===== src/rtl/request_encoder_eight_to_three_if.sv =====
// Request/code channel for the 8-to-3 request encoder.
// The slave modport is the encoder side; the master modport is the request source and code consumer.
interface request_encoder_eight_to_three_if;
    logic [7:0] req;
    logic       code_valid;
    logic [2:0] code;
    logic       code_ready;
    logic [7:0] pending;
    logic       overflow;

    modport master (
        output req,
        output code_ready,
        input  code_valid,
        input  code,
        input  pending,
        input  overflow
    );

    modport slave (
        input  req,
        input  code_ready,
        output code_valid,
        output code,
        output pending,
        output overflow
    );
endinterface


===== src/rtl/request_encoder_eight_to_three.sv =====
// Sequential 8-to-3 encoder: latches request pulses into a pending vector and emits
// one 3-bit code per pending bit over a valid/ready handshake.
module request_encoder_eight_to_three #(
    parameter int ROUND_ROBIN = 0
) (
    input logic                                 clk,
    input logic                                 rst_n,
    request_encoder_eight_to_three_if.slave     bus
);

    typedef enum logic {
        IDLE,
        PRESENT
    } state_t;

    state_t     state;
    logic [7:0] pending_q;
    logic [2:0] code_q;
    logic [2:0] last_q;
    logic       valid_q;
    logic       overflow_q;

    logic       handshake;
    logic [7:0] served;
    logic [7:0] cand;
    logic [2:0] base;
    logic [2:0] idx;
    logic [2:0] sel;

    always_comb begin
        handshake    = valid_q & bus.code_ready;
        served       = '0;
        if (handshake) begin
            served[code_q] = 1'b1;
        end
        // Same-cycle req never competes; the presented bit drops out only on its handshake.
        cand = pending_q & ~served;
        // On a handshake the accepted code becomes last_served this very edge.
        base = handshake ? code_q + 3'd1 : last_q + 3'd1;
        sel  = '0;
        idx  = '0;
        if (ROUND_ROBIN != 0) begin
            // Descending offset so the nearest bit after base is the last writer.
            for (int unsigned off = 8; off > 0; off--) begin
                idx = base + 3'(off - 1);
                if (cand[idx]) begin
                    sel = idx;
                end
            end
        end else begin
            for (int unsigned i = 0; i < 8; i++) begin
                if (cand[i]) begin
                    sel = 3'(i);
                end
            end
        end
    end

    always_ff @(posedge clk) begin
        if (!rst_n) begin
            state      <= IDLE;
            pending_q  <= '0;
            code_q     <= '0;
            last_q     <= 3'd7;
            valid_q    <= 1'b0;
            overflow_q <= 1'b0;
        end else begin
            pending_q  <= cand | bus.req;
            overflow_q <= |(bus.req & cand);
            case (state)
                IDLE: begin
                    if (|pending_q) begin
                        code_q  <= sel;
                        valid_q <= 1'b1;
                        state   <= PRESENT;
                    end
                end
                PRESENT: begin
                    if (handshake) begin
                        last_q <= code_q;
                        if (|cand) begin
                            code_q <= sel;
                        end else begin
                            valid_q <= 1'b0;
                            state   <= IDLE;
                        end
                    end
                end
                default: begin
                    valid_q <= 1'b0;
                    state   <= IDLE;
                end
            endcase
        end
    end

    assign bus.code_valid = valid_q;
    assign bus.code       = code_q;
    assign bus.pending    = pending_q;
    assign bus.overflow   = overflow_q;

endmodule

===== src/flat_wrapper.sv =====
// flat-port wrapper written by rule: the top's interface ports become plain ports
module request_encoder_eight_to_three_flat 
#(
    parameter int ROUND_ROBIN = 0
)
  (clk, rst_n, bus_req, bus_code_ready, bus_code_valid, bus_code, bus_pending, bus_overflow);
  request_encoder_eight_to_three_if bus_i ();
  input logic clk;
  input logic rst_n;
  input wire logic [$bits(bus_i.req)-1:0] bus_req;
  input wire logic [$bits(bus_i.code_ready)-1:0] bus_code_ready;
  output wire logic [$bits(bus_i.code_valid)-1:0] bus_code_valid;
  output wire logic [$bits(bus_i.code)-1:0] bus_code;
  output wire logic [$bits(bus_i.pending)-1:0] bus_pending;
  output wire logic [$bits(bus_i.overflow)-1:0] bus_overflow;
  assign bus_i.req = bus_req;
  assign bus_i.code_ready = bus_code_ready;
  assign bus_code_valid = bus_i.code_valid;
  assign bus_code = bus_i.code;
  assign bus_pending = bus_i.pending;
  assign bus_overflow = bus_i.overflow;
  request_encoder_eight_to_three #(.ROUND_ROBIN(ROUND_ROBIN)) u_core (.clk(clk), .rst_n(rst_n), .bus(bus_i));
endmodule

===== config.mk =====
export PLATFORM = asap7
export DESIGN_NAME = request_encoder_eight_to_three_flat
export DESIGN_NICKNAME = d
export VERILOG_FILES = /design/src/rtl/request_encoder_eight_to_three_if.sv /design/src/rtl/request_encoder_eight_to_three.sv /design/src/flat_wrapper.sv
export SDC_FILE = /design/constraint.sdc
export NUM_CORES = 1
export LEC_CHECK = 0
export BUFFER_PORTS_ARGS = -buffer_cell BUFx4_ASAP7_75t_R
export CAP_MARGIN = 20
export CELL_PAD_IN_SITES_DETAIL_PLACEMENT = 1
export CELL_PAD_IN_SITES_GLOBAL_PLACEMENT = 2
export CORE_ASPECT_RATIO = 1.5
export CORE_MARGIN = 1
export CORE_UTILIZATION = 25
export CORNER = WC
export CTS_BUF_LIST = BUFx2_ASAP7_75t_R BUFx4_ASAP7_75t_R BUFx8_ASAP7_75t_R
export DETAILED_ROUTE_END_ITERATION = 10
export PLACE_DENSITY_LB_ADDON = 0.08
export SYNTH_ARGS = -nofsm -noshare
export SYNTH_HDL_FRONTEND = slang
export SYNTH_SLANG_ARGS = --single-unit

===== constraint.sdc =====
# times in ps, capacitances in fF
create_clock -name clk -period 1040 [get_ports clk]
set_input_delay 52 -clock clk [delete_from_list [all_inputs] [get_ports clk]]
set_output_delay 52 -clock clk [all_outputs]
set_load 1 [all_outputs]

* Word-level counts from Yosys, hierarchy flattened
Cells that the tools add are included.
** Word-level totals
- Register bits :: 14
- Input port bits :: 11
- Output and inout port bits :: 13
- Word-level logic and storage cells :: 45
** Operators by class
- Magnitude comparators :: 2
- Eq/ne operators :: 4
- Mux-type cells :: 22
- Bitwise logic cells :: 6
- Reductions and logical operators :: 6
** Operator list (count)
- OR reduction 8 bit :: 3
- two-way mux 3 bit :: 7
- AND 8 bit :: 2
- two-way mux 1 bit :: 8
- two-way mux 8 bit :: 1
- NOT 8 bit :: 1
- bitwise OR 8 bit :: 1
- inequality test 2 bit (second input constant) :: 3
- one-hot mux 3 bit (2 select lines) :: 1
- AND reduction 3 bit :: 2
- < comparator 3 x 4 -> 1 bit (second input constant) :: 1
- two-way mux 2 bit :: 2
- one-hot mux 1 bit (2 select lines) :: 2
- demux 1 bit (select 3 bit) :: 1
- greater-or-equal comparator 3 x 1 -> 1 bit (second input constant) :: 1
- inequality test 2 x 1 -> 1 bit (second input constant) :: 1
- AND 1 bit :: 1
- logical AND 1 bit :: 1
- NOT 1 bit :: 1

* Depth between registers and ports, before layout
Gate-level depths: netlist (run 1).
- Word-level depth :: 17
- Mapped depth :: 7
- Mapped depth without buffers :: 6

* Least setup slack after synthesis (run 1)
No wires, ideal clock.
- Path kind :: reg-to-reg
- Start point :: reg u_core.code_q[0], in the netlist u_core.bus.code[0]
- End point :: reg u_core.code_q[0], in the netlist u_core.bus.code[0]
- Library setup time :: 7.9 ps
- Arrival :: 473.2 ps
- Data required time :: 1032.1 ps
- Slack :: 558.8 ps
- Cell stages (with the launch flop) :: 8
- Buffers on the path :: 1
- Period minus slack after synthesis :: 481.2 ps
- Cell sequence :: DFFHQNx1 -> INVx4 -> OR5x1 -> AO22x2 -> OR5x1 -> AO221x1 -> OA211x2 -> BUFx6f
** On the way
- Cells in the longest elaborated chain, start to end :: 17
- Elaborated cells between the ends (all ways) :: 22
- Those cells by class :: order compare: 2; eq/ne: 1; mux: 14; bitwise: 2; reduce/logical: 3
** Ends and longest elaborated chain
- start: declaration :: line request_encoder_eight_to_three.sv:18 : logic [2:0] code_q;
- start signal: assignment :: line request_encoder_eight_to_three.sv:73 : code_q <= sel;
- start signal: assignment :: line request_encoder_eight_to_three.sv:82 : code_q <= sel;
- < comparator 3 x 4 -> 1 bit (implied by the code) / greater-or-equal comparator 3 x 1 -> 1 bit (equally long branches) :: line request_encoder_eight_to_three.sv:34 : served[code_q] = 1'b1;
- logical AND 1 bit (implied by the code) :: line request_encoder_eight_to_three.sv:34
- two-way mux 1 bit (implied by the code) :: line request_encoder_eight_to_three.sv:34
- demux 1 bit (select 3 bit) (*) :: line request_encoder_eight_to_three.sv:34
- two-way mux 8 bit (*) :: line request_encoder_eight_to_three.sv:33 : if (handshake) begin
- NOT 8 bit (*) :: line request_encoder_eight_to_three.sv:37 : cand = pending_q & ~served;
- AND 8 bit (*) :: line request_encoder_eight_to_three.sv:37
- two-way mux 1 bit :: line request_encoder_eight_to_three.sv:52 : if (cand[i]) begin
- two-way mux 2 bit (2 in a row) :: line request_encoder_eight_to_three.sv:52
- two-way mux 3 bit (4 in a row) :: line request_encoder_eight_to_three.sv:52
- two-way mux 3 bit :: line request_encoder_eight_to_three.sv:81 : if (|cand) begin
- two-way mux 3 bit :: line request_encoder_eight_to_three.sv:79 : if (handshake) begin
- one-hot mux 3 bit (2 select lines) :: line request_encoder_eight_to_three.sv:70 : case (state)
Mark *: on every way between the ends. The rest lies on a longest branch, timed or not. The select of a mux whose other input is x is not followed.
A chain may end at the register's enable or synchronous reset.

* Worst setup path in the final report (run 1)
- Start point :: reg u_core.code_q[0], in the netlist u_core.bus.code[0]
- End point :: reg u_core.code_q[1], in the netlist u_core.bus.code[1]
** On the way
- Cells in the longest elaborated chain, start to end :: 16
- Elaborated cells between the ends (all ways) :: 21
- Those cells by class :: order compare: 2; eq/ne: 1; mux: 13; bitwise: 2; reduce/logical: 3
** Ends and longest elaborated chain (line)
- < comparator 3 x 4 -> 1 bit (implied by the code) / greater-or-equal comparator 3 x 1 -> 1 bit (equally long branches) :: request_encoder_eight_to_three.sv:34
- logical AND 1 bit (implied by the code) :: request_encoder_eight_to_three.sv:34
- two-way mux 1 bit (implied by the code) :: request_encoder_eight_to_three.sv:34
- demux 1 bit (select 3 bit) (*) :: request_encoder_eight_to_three.sv:34
- two-way mux 8 bit (*) :: request_encoder_eight_to_three.sv:33
- NOT 8 bit (*) :: request_encoder_eight_to_three.sv:37
- AND 8 bit (*) :: request_encoder_eight_to_three.sv:37
- two-way mux 2 bit (2 in a row) :: request_encoder_eight_to_three.sv:52
- two-way mux 3 bit (4 in a row) :: request_encoder_eight_to_three.sv:52
- two-way mux 3 bit :: request_encoder_eight_to_three.sv:81
- two-way mux 3 bit :: request_encoder_eight_to_three.sv:79
- one-hot mux 3 bit (2 select lines) :: request_encoder_eight_to_three.sv:70
Marked as above.

==> flow_summary.toml, run 1 <==
[clock_tree]
cts_made_buffers = 3
cts_setup_buffers = 0
clock_sinks = 14
clock_latency_ps = 63
root_buffer = "BUFx2"
tritoncts = "done"
cts_buffer_depth = 2
postCtsHoldBufs = 0
cts.reportedPaths.clkPinSlew_ps = 43
ctsResizeCount = 0
htree_levels = 1

[route]
avgRoutedWirePerCell_um = 1.69
ant_nets = 0
vias_per_cell = 5.41
via_count = 957
drtIter0Drc = 21
drt_drc_violations_left = 0
first_pass_iters = 2
drt_wl_total_um = 299

[synth]
syn_area_sq_um = 11.8
synth-adder-area-share_pct = 0
synth_comb_area_leader = "compound AO/OA/AOI/OAI gates"
synthCells = 94
synth_compound_area_share_pct = 32.0
synth.distinct_cells = 27
yosysSeqAreaShare_pct = 34.5
syn_avg_cell_area_sq_um = 0.126
synth_area_leader_cell = "DFFHQNx1"
yosysTopAreaCellShare_pct = 34.5
yosys.area_share.simple_pct = 22.4
synth.ff_latch_count = 14
ys_top_cells_by_area = "DFFHQNx1, OA21x2, AO221x1"
synth_xor_area_share_pct = 0
ys_warn_count = 1
synth_nets = 105

[pwr]
pwr-share-comb_pct = 27.9
pwr-share-seq_pct = 44.5
p_clk_share_pct = 27.6
switchingPower_mw = 0.00941
ir_worst_vdd_mv = 0.890
swShare_pct = 28.4
p_leak_nw = 173
pwr_density_cell_nw_per_um2 = 2090
intPower_mw = 0.0236

[sta]
period_needed_ps = 493
rsz0062_at_grt = "no"
slew_headroom_pct = 70.6
hold_viol_final = 0
timing.final.crit_share_pct = 47.4
clock-skew-final_ps = 4.67
slew_viol_final = 0
setup_tns_ps = 0
max_slew.worst_pin.slew_ps = 94.2
max_freq_ghz = 2.03
setup_viol_count_final = 0

[run_status]
outcome = "finished clean"

[placement]
finalWeightedCongestion = 0.498
dp_cells = 173
detailedPlacementHpwl_um = 252
port_buffers = 23

[global_route]
grt_pass1_vias = 1020
grt-ovfl-total = 0
grt_usage_pct = 4.84
grt_pass1_wl_um = 476
grt_max_degree = 16

[cells_and_area]
fin_nets = 129
final_common_cell = "BUFx4"
antennaDiodeCount = 0
drive_above_1_share_pct = 53.0
nFillCells = 290
layout_common_cells = "BUFx4, DFFHQNx1, INVx1, OA21x2, AND2x2"
layoutNonFillerInstCount = 177
area_growth_pct = 34.2

[worst_setup_path]
cp_max_fo = 6
worst-setup-path-type = "reg2reg"
arrival_ps = 554
end_kind = "flip-flop"
required_ps = 1101
worst_setup_path_start_kind = "flip-flop"

[floorplan]
io_pins = 24
fp.dieH_um = 10.4
initial_utilization_pct = 26.3
core_area_sq_um = 45.1
rows = 30
die_area_sq_um = 79.4
die_w_um = 7.62

[job]
cap_violations = 0

[min_path]
hp-class = "in2reg"
## power groups by stage
stage / clock, mW / combinational [mW] / sequential, mW
final: 0.00914 / 0.00925 / 0.0148
after global routing: 0.00976 / 0.00977 / 0.0149
after CTS: 0.00935 / 0.00938 / 0.0148
after detailed placement: 0 / 0.00933 / 0.0153
after global placement: 0 / 0.00938 / 0.0152
after floorplan: 0 / 0.00645 / 0.0150
## synthesized netlist by cell type
master	count
NAND2x1	3
OR2x2	1
INVx2	4
OA211x2	4
AND4x1	1
OR5x2	3
AO22x2	2
AND2x2	6
AO22x1	1
AND3x1	3
OA21x2	11
BUFx6f	2
AO221x1	4
OAI22x1	2
INVx4	1
BUFx2	2
DFFHQNx1	14
NOR2x1	5
INVx3	1
AO32x1	1
INVx1	11
AND4x2	2
OR5x1	2
AOI21x1	3
AOI211x1	1
AND5x1	1
AO21x1	3
## metal layers
metal | global-route usage, % | vias to the layer above | wire [um]
M7 | 0 | - | 0
M2 | 8.08 | 518 | 100
M6 | 0 | 0 | 0
M3 | 11.2 | 38 | 166
M4 | 1.82 | 16 | 17
M1 | - | 385 | -
M5 | 2.09 | 0 | 15
## worst paths after layout
path | from | endpoint | slack [ps] | cells past startpoint
max | u_core.bus.code[0] | u_core.bus.code[1] | 547 | 6
min | bus_req[1] | u_core.bus.pending[1] | 31 | 2
max reg2reg | u_core.bus.code[0] | u_core.bus.code[1] | 547 | 6
min reg2reg | u_core.bus.pending[0] | u_core.bus.pending[0] | 125 | 2
## metrics by stage
stage / setup WS, ps / total power, mW / cell area (sq um) / utilization (%) / hold WS, ps
floorplan: 559 / 0.0215 / 11.8 / - / 69.2
global placement: 551 / 0.0246 / 15.5 / 34.4 / 107
detailed placement: 554 / 0.0246 / 15.5 / 34.4 / 108
CTS: 547 / 0.0335 / 15.9 / 35.3 / 30.1
global route: 539 / 0.0344 / 15.9 / 35.3 / 27.9
finish: 547 / 0.0332 / 15.9 / 35.3 / 31.2
## sequential cells by signal, indices dropped and copies added, names as in the netlist
name	cells
u_core.bus.pending	8
u_core.bus.code	3
u_core.bus.code_valid	1
u_core.bus.overflow	1
u_core.state	1
## logic make-up (layout without fill, tap and decap cells)
kind of cell	Yosys count	after routing
and+or+nand+nor	27	27
AOI/OAI and AO/OA	32	32
DFF	14	14
buffers and inverters	21	44
## worst max-delay path, stage by stage (launching register included)
cell      delay [ps]
DFFHQNx1         119
INVx4             28
OR5x1             89
AO22x2            51
OR5x1             95
AO221x1           53
OA211x2           54
## area by class of cell
cell class / instances / area, sq um / share of cell area (%)
clock buffer: 4 / 0.394 / 2.48
sequential: 14 / 4.08 / 25.7
inverter: 17 / 0.875 / 5.50
multi-input combinational: 59 / 6.44 / 40.6
timing repair buffer: 23 / 2.35 / 14.8
tap: 60 / 1.75 / 11.0
No activity file was read; power rests on OpenSTA's default activity.
==> run 2, diff against run 1 <==
Clock period 1040 ps to 470 ps, I/O delays scaled along.
==> run 2 against run 1 <==
  * Count of clock-buffer cells in the layout fell by 1
  * Clock skew fell by 0.39 ps
  * Global-route usage about the same
  * Combinational power rose by 150%
  * Sequential power grew 120%
  * Flip-flop and latch count did not move
  * Sequential share of layout area decreased by 1.2 points
  * First-iteration DRC count fell by 67%
  * Worst hold slack got worse by 24 ps
  * Routed wire length up 1.0%
==> flow_summary.toml, run 2 (synthesis results as in run 1) <==
[sta]
slew_viol_final = 0
setup_viol_count_final = 0
finalWorstSetupSlack_ps = 5.61
timing.final.crit_share_pct = 98.8
slew_headroom_pct = 73.2
max_freq_ghz = 2.15
clock-skew-final_ps = 4.28
max_slew.worst_pin.slew_ps = 85.6
rsz0062_at_grt = "yes"
period_needed_ps = 464
hold_viol_final = 0

[pwr]
pwr-share-comb_pct = 33.5
swShare_pct = 29.2
pwr_density_cell_nw_per_um2 = 4130
intPower_mw = 0.0485
switchingPower_mw = 0.0201
p_leak_nw = 187
p_clk_share_pct = 19.4
ir_worst_vdd_mv = 1.65
pwr-share-seq_pct = 47.2

[global_route]
gr-usage-m2_pct = 8.56
grt_usage_pct = 4.79
grt_most_used_layer = "M3"
m4_usage_pct = 1.61
grt_pass1_vias = 1021
grt_util_m3_pct = 10.7
grt-ovfl-total = 0
grt_max_degree = 16
grt_pass1_wl_um = 472

[clock_tree]
clock_latency_ps = 61
root_buffer = "BUFx2"
cts.reportedPaths.clkPinSlew_ps = 37
cts_buffer_depth = 2
cts_made_buffers = 3
tritoncts = "done"
clock_sinks = 14
htree_levels = 1
postCtsHoldBufs = 0

[placement]
finalWeightedCongestion = 0.490
dp_cells = 181
place_area_sq_um = 16.1
port_buffers = 23
dp_slack_ps = 4.14
detailedPlacementHpwl_um = 257

[floorplan]
io_pins = 24
core_area_sq_um = 45.1
die_w_um = 7.62
fp.dieH_um = 10.4
die_area_sq_um = 79.4
rows = 30
initial_utilization_pct = 26.3

[cells_and_area]
antennaDiodeCount = 0
layoutNonFillerInstCount = 189
area_growth_pct = 40.9
largest_reg_flops = 8
fin_nets = 142
final_cell_area_sq_um = 16.7
final_common_cell = "BUFx4"
drive_above_1_share_pct = 57.4
nFillCells = 276
multiInputGateArea_sq_um = 6.44
layout_common_cells = "BUFx4, BUFx2, DFFHQNx1"
seq_area_sq_um = 4.08

[worst_setup_path]
arrival_ps = 526
worstRegToRegCells = 6
end_kind = "flip-flop"
r2r_slack_ps = 6
timing.rr.end = "u_core.bus.code[1]"
required_ps = 531
worst-setup-path-type = "reg2reg"
worst_setup_path_start_kind = "flip-flop"
cp_max_fo = 5
reg2reg_from = "u_core.bus.code[2]"
cp-startpoint = "u_core.bus.code[2]"

[min_path]
hold_end = "u_core.bus.pending[6]"
hold_start = "bus_req[6]"
hp-class = "in2reg"
holdPathStages = 2

[route]
avgRoutedWirePerCell_um = 1.60
route.m4.wl_um = 15
via_count = 1004
drt_drc_violations_left = 0
ant_nets = 0
wl_m3_um = 169
vias_per_cell = 5.31
drt_wl_total_um = 302
routedLengthm2_um = 102
drtIter0Drc = 7
first_pass_iters = 2

[run_status]
outcome = "finished clean"

[job]
cap_violations = 0
[run 2: worst max-delay path by stage]
stage / slack, ps / to
floorplan: -11 / u_core.bus.code[0]
global placement: 2 / u_core.bus.code[0]
detailed placement: 4 / u_core.bus.code[1]
CTS: 2 / u_core.bus.code[1]
global route: -2 / u_core.bus.code[1]
finish: 6 / u_core.bus.code[1]
[run 2: final cells by class]
class                      instances  area share [%]
clock buffer                       3            1.31
timing repair buffer              36            19.8
tap                               60            10.5
multi-input combinational         59            38.6
inverter                          17            5.24
sequential                        14            24.5
[run 2: critical path, stage by stage, from the launching register on]
cell      delay (ps)
DFFHQNx1         107
INVx3             20
OR5x2             88
AO22x2            46
OR5x1             95
AO221x1           53
OA211x2           54
[run 2: power groups by stage]
stage / Sequential, mW / Clock (mW) / Combinational [mW]
finish: 0.0325 / 0.0133 / 0.0230
global route: 0.0326 / 0.0143 / 0.0242
CTS: 0.0326 / 0.0138 / 0.0220
detailed placement: 0.0335 / 0 / 0.0219
global placement: 0.0336 / 0 / 0.0219
floorplan: 0.0332 / 0 / 0.0142
[run 2: repair_timing]
action                     in CTS  in global routing
setup buffers                   0                  5
setup endpoints to repair       0                  2
resized for setup               0                  0
[run 2: metal layers]
layer | vias up | share of wire, %
M6 | 0 | 0
M7 | - | 0
M4 | 17 | 5.0
M1 | 410 | -
M2 | 535 | 34
M5 | 0 | 4.3
M3 | 42 | 56
[run 2: stage by stage]
stage / setup TNS [ps] / utilization [%] / hold slack (ps) / total power, mW
after floorplan: -21.3 / - / 40.7 / 0.0474
after global placement: 0 / 35.7 / 78.7 / 0.0555
after detailed placement: 0 / 35.7 / 79.1 / 0.0554
after CTS: 0 / 36.2 / 4.60 / 0.0684
after global routing: -2.23 / 37.0 / 3.24 / 0.0712
final: 0 / 37.0 / 6.92 / 0.0688
==> run 3, diff against run 2 <==
Settings changed: CELL_PAD_IN_SITES_DETAIL_PLACEMENT 1 to 0, CELL_PAD_IN_SITES_GLOBAL_PLACEMENT 2 to 1.
Clock period 470 ps to 460 ps, I/O delays scaled along.
==> run 3 against run 2 <==
  * Sequential share of layout area down 0.99 points
  * Via count up 4.2%
  * Non-clock buffer count up 7
  * Final cell count up 4.2%
  * Clock power up 56%
  * Clock skew up 1.9 ps
  * Routed wire length up 0.66%
==> flow_summary.toml, run 3 (synthesis results as in run 1) <==
[min_path]
hp-class = "in2reg"

[sta]
clock-skew-final_ps = 6.17
max_freq_ghz = 2.18
rsz0062_at_grt = "yes"
setup_tns_ps = 0
period_needed_ps = 459
hold_viol_final = 0
finalWorstSetupSlack_ps = 0.762
setup_viol_count_final = 0
slew_headroom_pct = 75.5
timing.final.crit_share_pct = 99.8
max_slew.worst_pin.slew_ps = 78.5
slew_viol_final = 0
fin_hold_ws_ps = 3.87

[route]
avgRoutedWirePerCell_um = 1.54
vias_per_cell = 5.31
drt_wl_total_um = 304
drt_drc_violations_left = 0
ant_nets = 0
via_count = 1046
first_pass_iters = 4
drtIter0Drc = 19

[floorplan]
rows = 30
die_w_um = 7.62
core_area_sq_um = 45.1
initial_utilization_pct = 26.3
fp.dieH_um = 10.4
die_area_sq_um = 79.4
io_pins = 24

[global_route]
grt_usage_pct = 4.84
grt_pass1_wl_um = 485
grt_max_degree = 16
grt-ovfl-total = 0
grt_pass1_vias = 1033

[worst_setup_path]
required_ps = 528
critPathMaxStageDelay_ps = 107
worst-setup-path-type = "reg2reg"
worst_setup_path_start_kind = "flip-flop"
path_cells = "INVx2, OR5x2, AO22x2, OR5x1, AO221x1, OA211x2"
cp_top_family = "simple AND/OR/NAND/NOR gates"
cp_slowest_cell = "DFFHQNx1"
arrival_ps = 527
cp_max_fo = 5
cp.buffers_inverters = 1
end_kind = "flip-flop"

[pwr]
p_leak_nw = 198
finalPower_mw = 0.0780
pwr_density_cell_nw_per_um2 = 4490
ir_worst_vdd_mv = 1.71

[clock_tree]
htree_levels = 1
clock_sinks = 14
root_buffer = "BUFx2"
cts_buffer_depth = 2
tritoncts = "done"
clock_latency_ps = 65
cts.reportedPaths.clkPinSlew_ps = 45
cts_made_buffers = 3

[placement]
detailedPlacementHpwl_um = 249
dp_slack_ps = 2.39
dp_cells = 187
port_buffers = 23
finalWeightedCongestion = 0.496
place_area_sq_um = 16.5

[cells_and_area]
fin_nets = 149
largest_reg_flops = 8
drive_above_1_share_pct = 59.9
layout_common_cells = "BUFx4, BUFx2, DFFHQNx1"
seq_area_sq_um = 4.08
nFillCells = 242
multiInputGateArea_sq_um = 6.44
area_growth_pct = 46.8
final_common_cell = "BUFx4"
final_cell_area_sq_um = 17.4
antennaDiodeCount = 0
utilization_pct = 38.6
layoutNonFillerInstCount = 197

[job]
cap_violations = 0

[run_status]
outcome = "finished clean"
run 3: path summary, 6_finish.rpt:
check             slack (ps)                   from                    end  cells past startpoint
setup / recovery         0.8     u_core.bus.code[1]     u_core.bus.code[0]                      6
hold / removal             4             bus_req[2]  u_core.bus.pending[2]                      2
setup reg to reg         0.8     u_core.bus.code[1]     u_core.bus.code[0]                      6
hold reg to reg          127  u_core.bus.pending[0]  u_core.bus.pending[0]                      2
run 3: area by class of cell:
type	instances	share of cell area, %
well taps	60	10.1
clock buffers	4	2.27
repair buffers	43	22.1
flip-flops and latches	14	23.5
multi-input cells	59	37.1
inverters	17	5.03
run 3: routing by layer:
layer | GRT usage (%) | vias up | wire (um)
M6 | 0 | 0 | 0
M1 | - | 425 | -
M2 | 8.98 | 559 | 106
M4 | 1.82 | 15 | 19
M3 | 10.7 | 47 | 168
M7 | 0 | - | 0
M5 | 1.84 | 0 | 11
run 3: timing repair:
action	4_1_cts	5_1_grt
resized for setup	0	0
endpoints found under the setup margin	1	2
pin swaps	1	5
gates cloned	0	0
hold endpoints to repair	3	2
hold buffers	3	2
setup buffers	0	1
run 3: power breakdown:
part / switching [mW] / internal, mW
Sequential: 0.00241 / 0.0305
Clock: 0.00980 / 0.0109
Combinational: 0.00982 / 0.0143
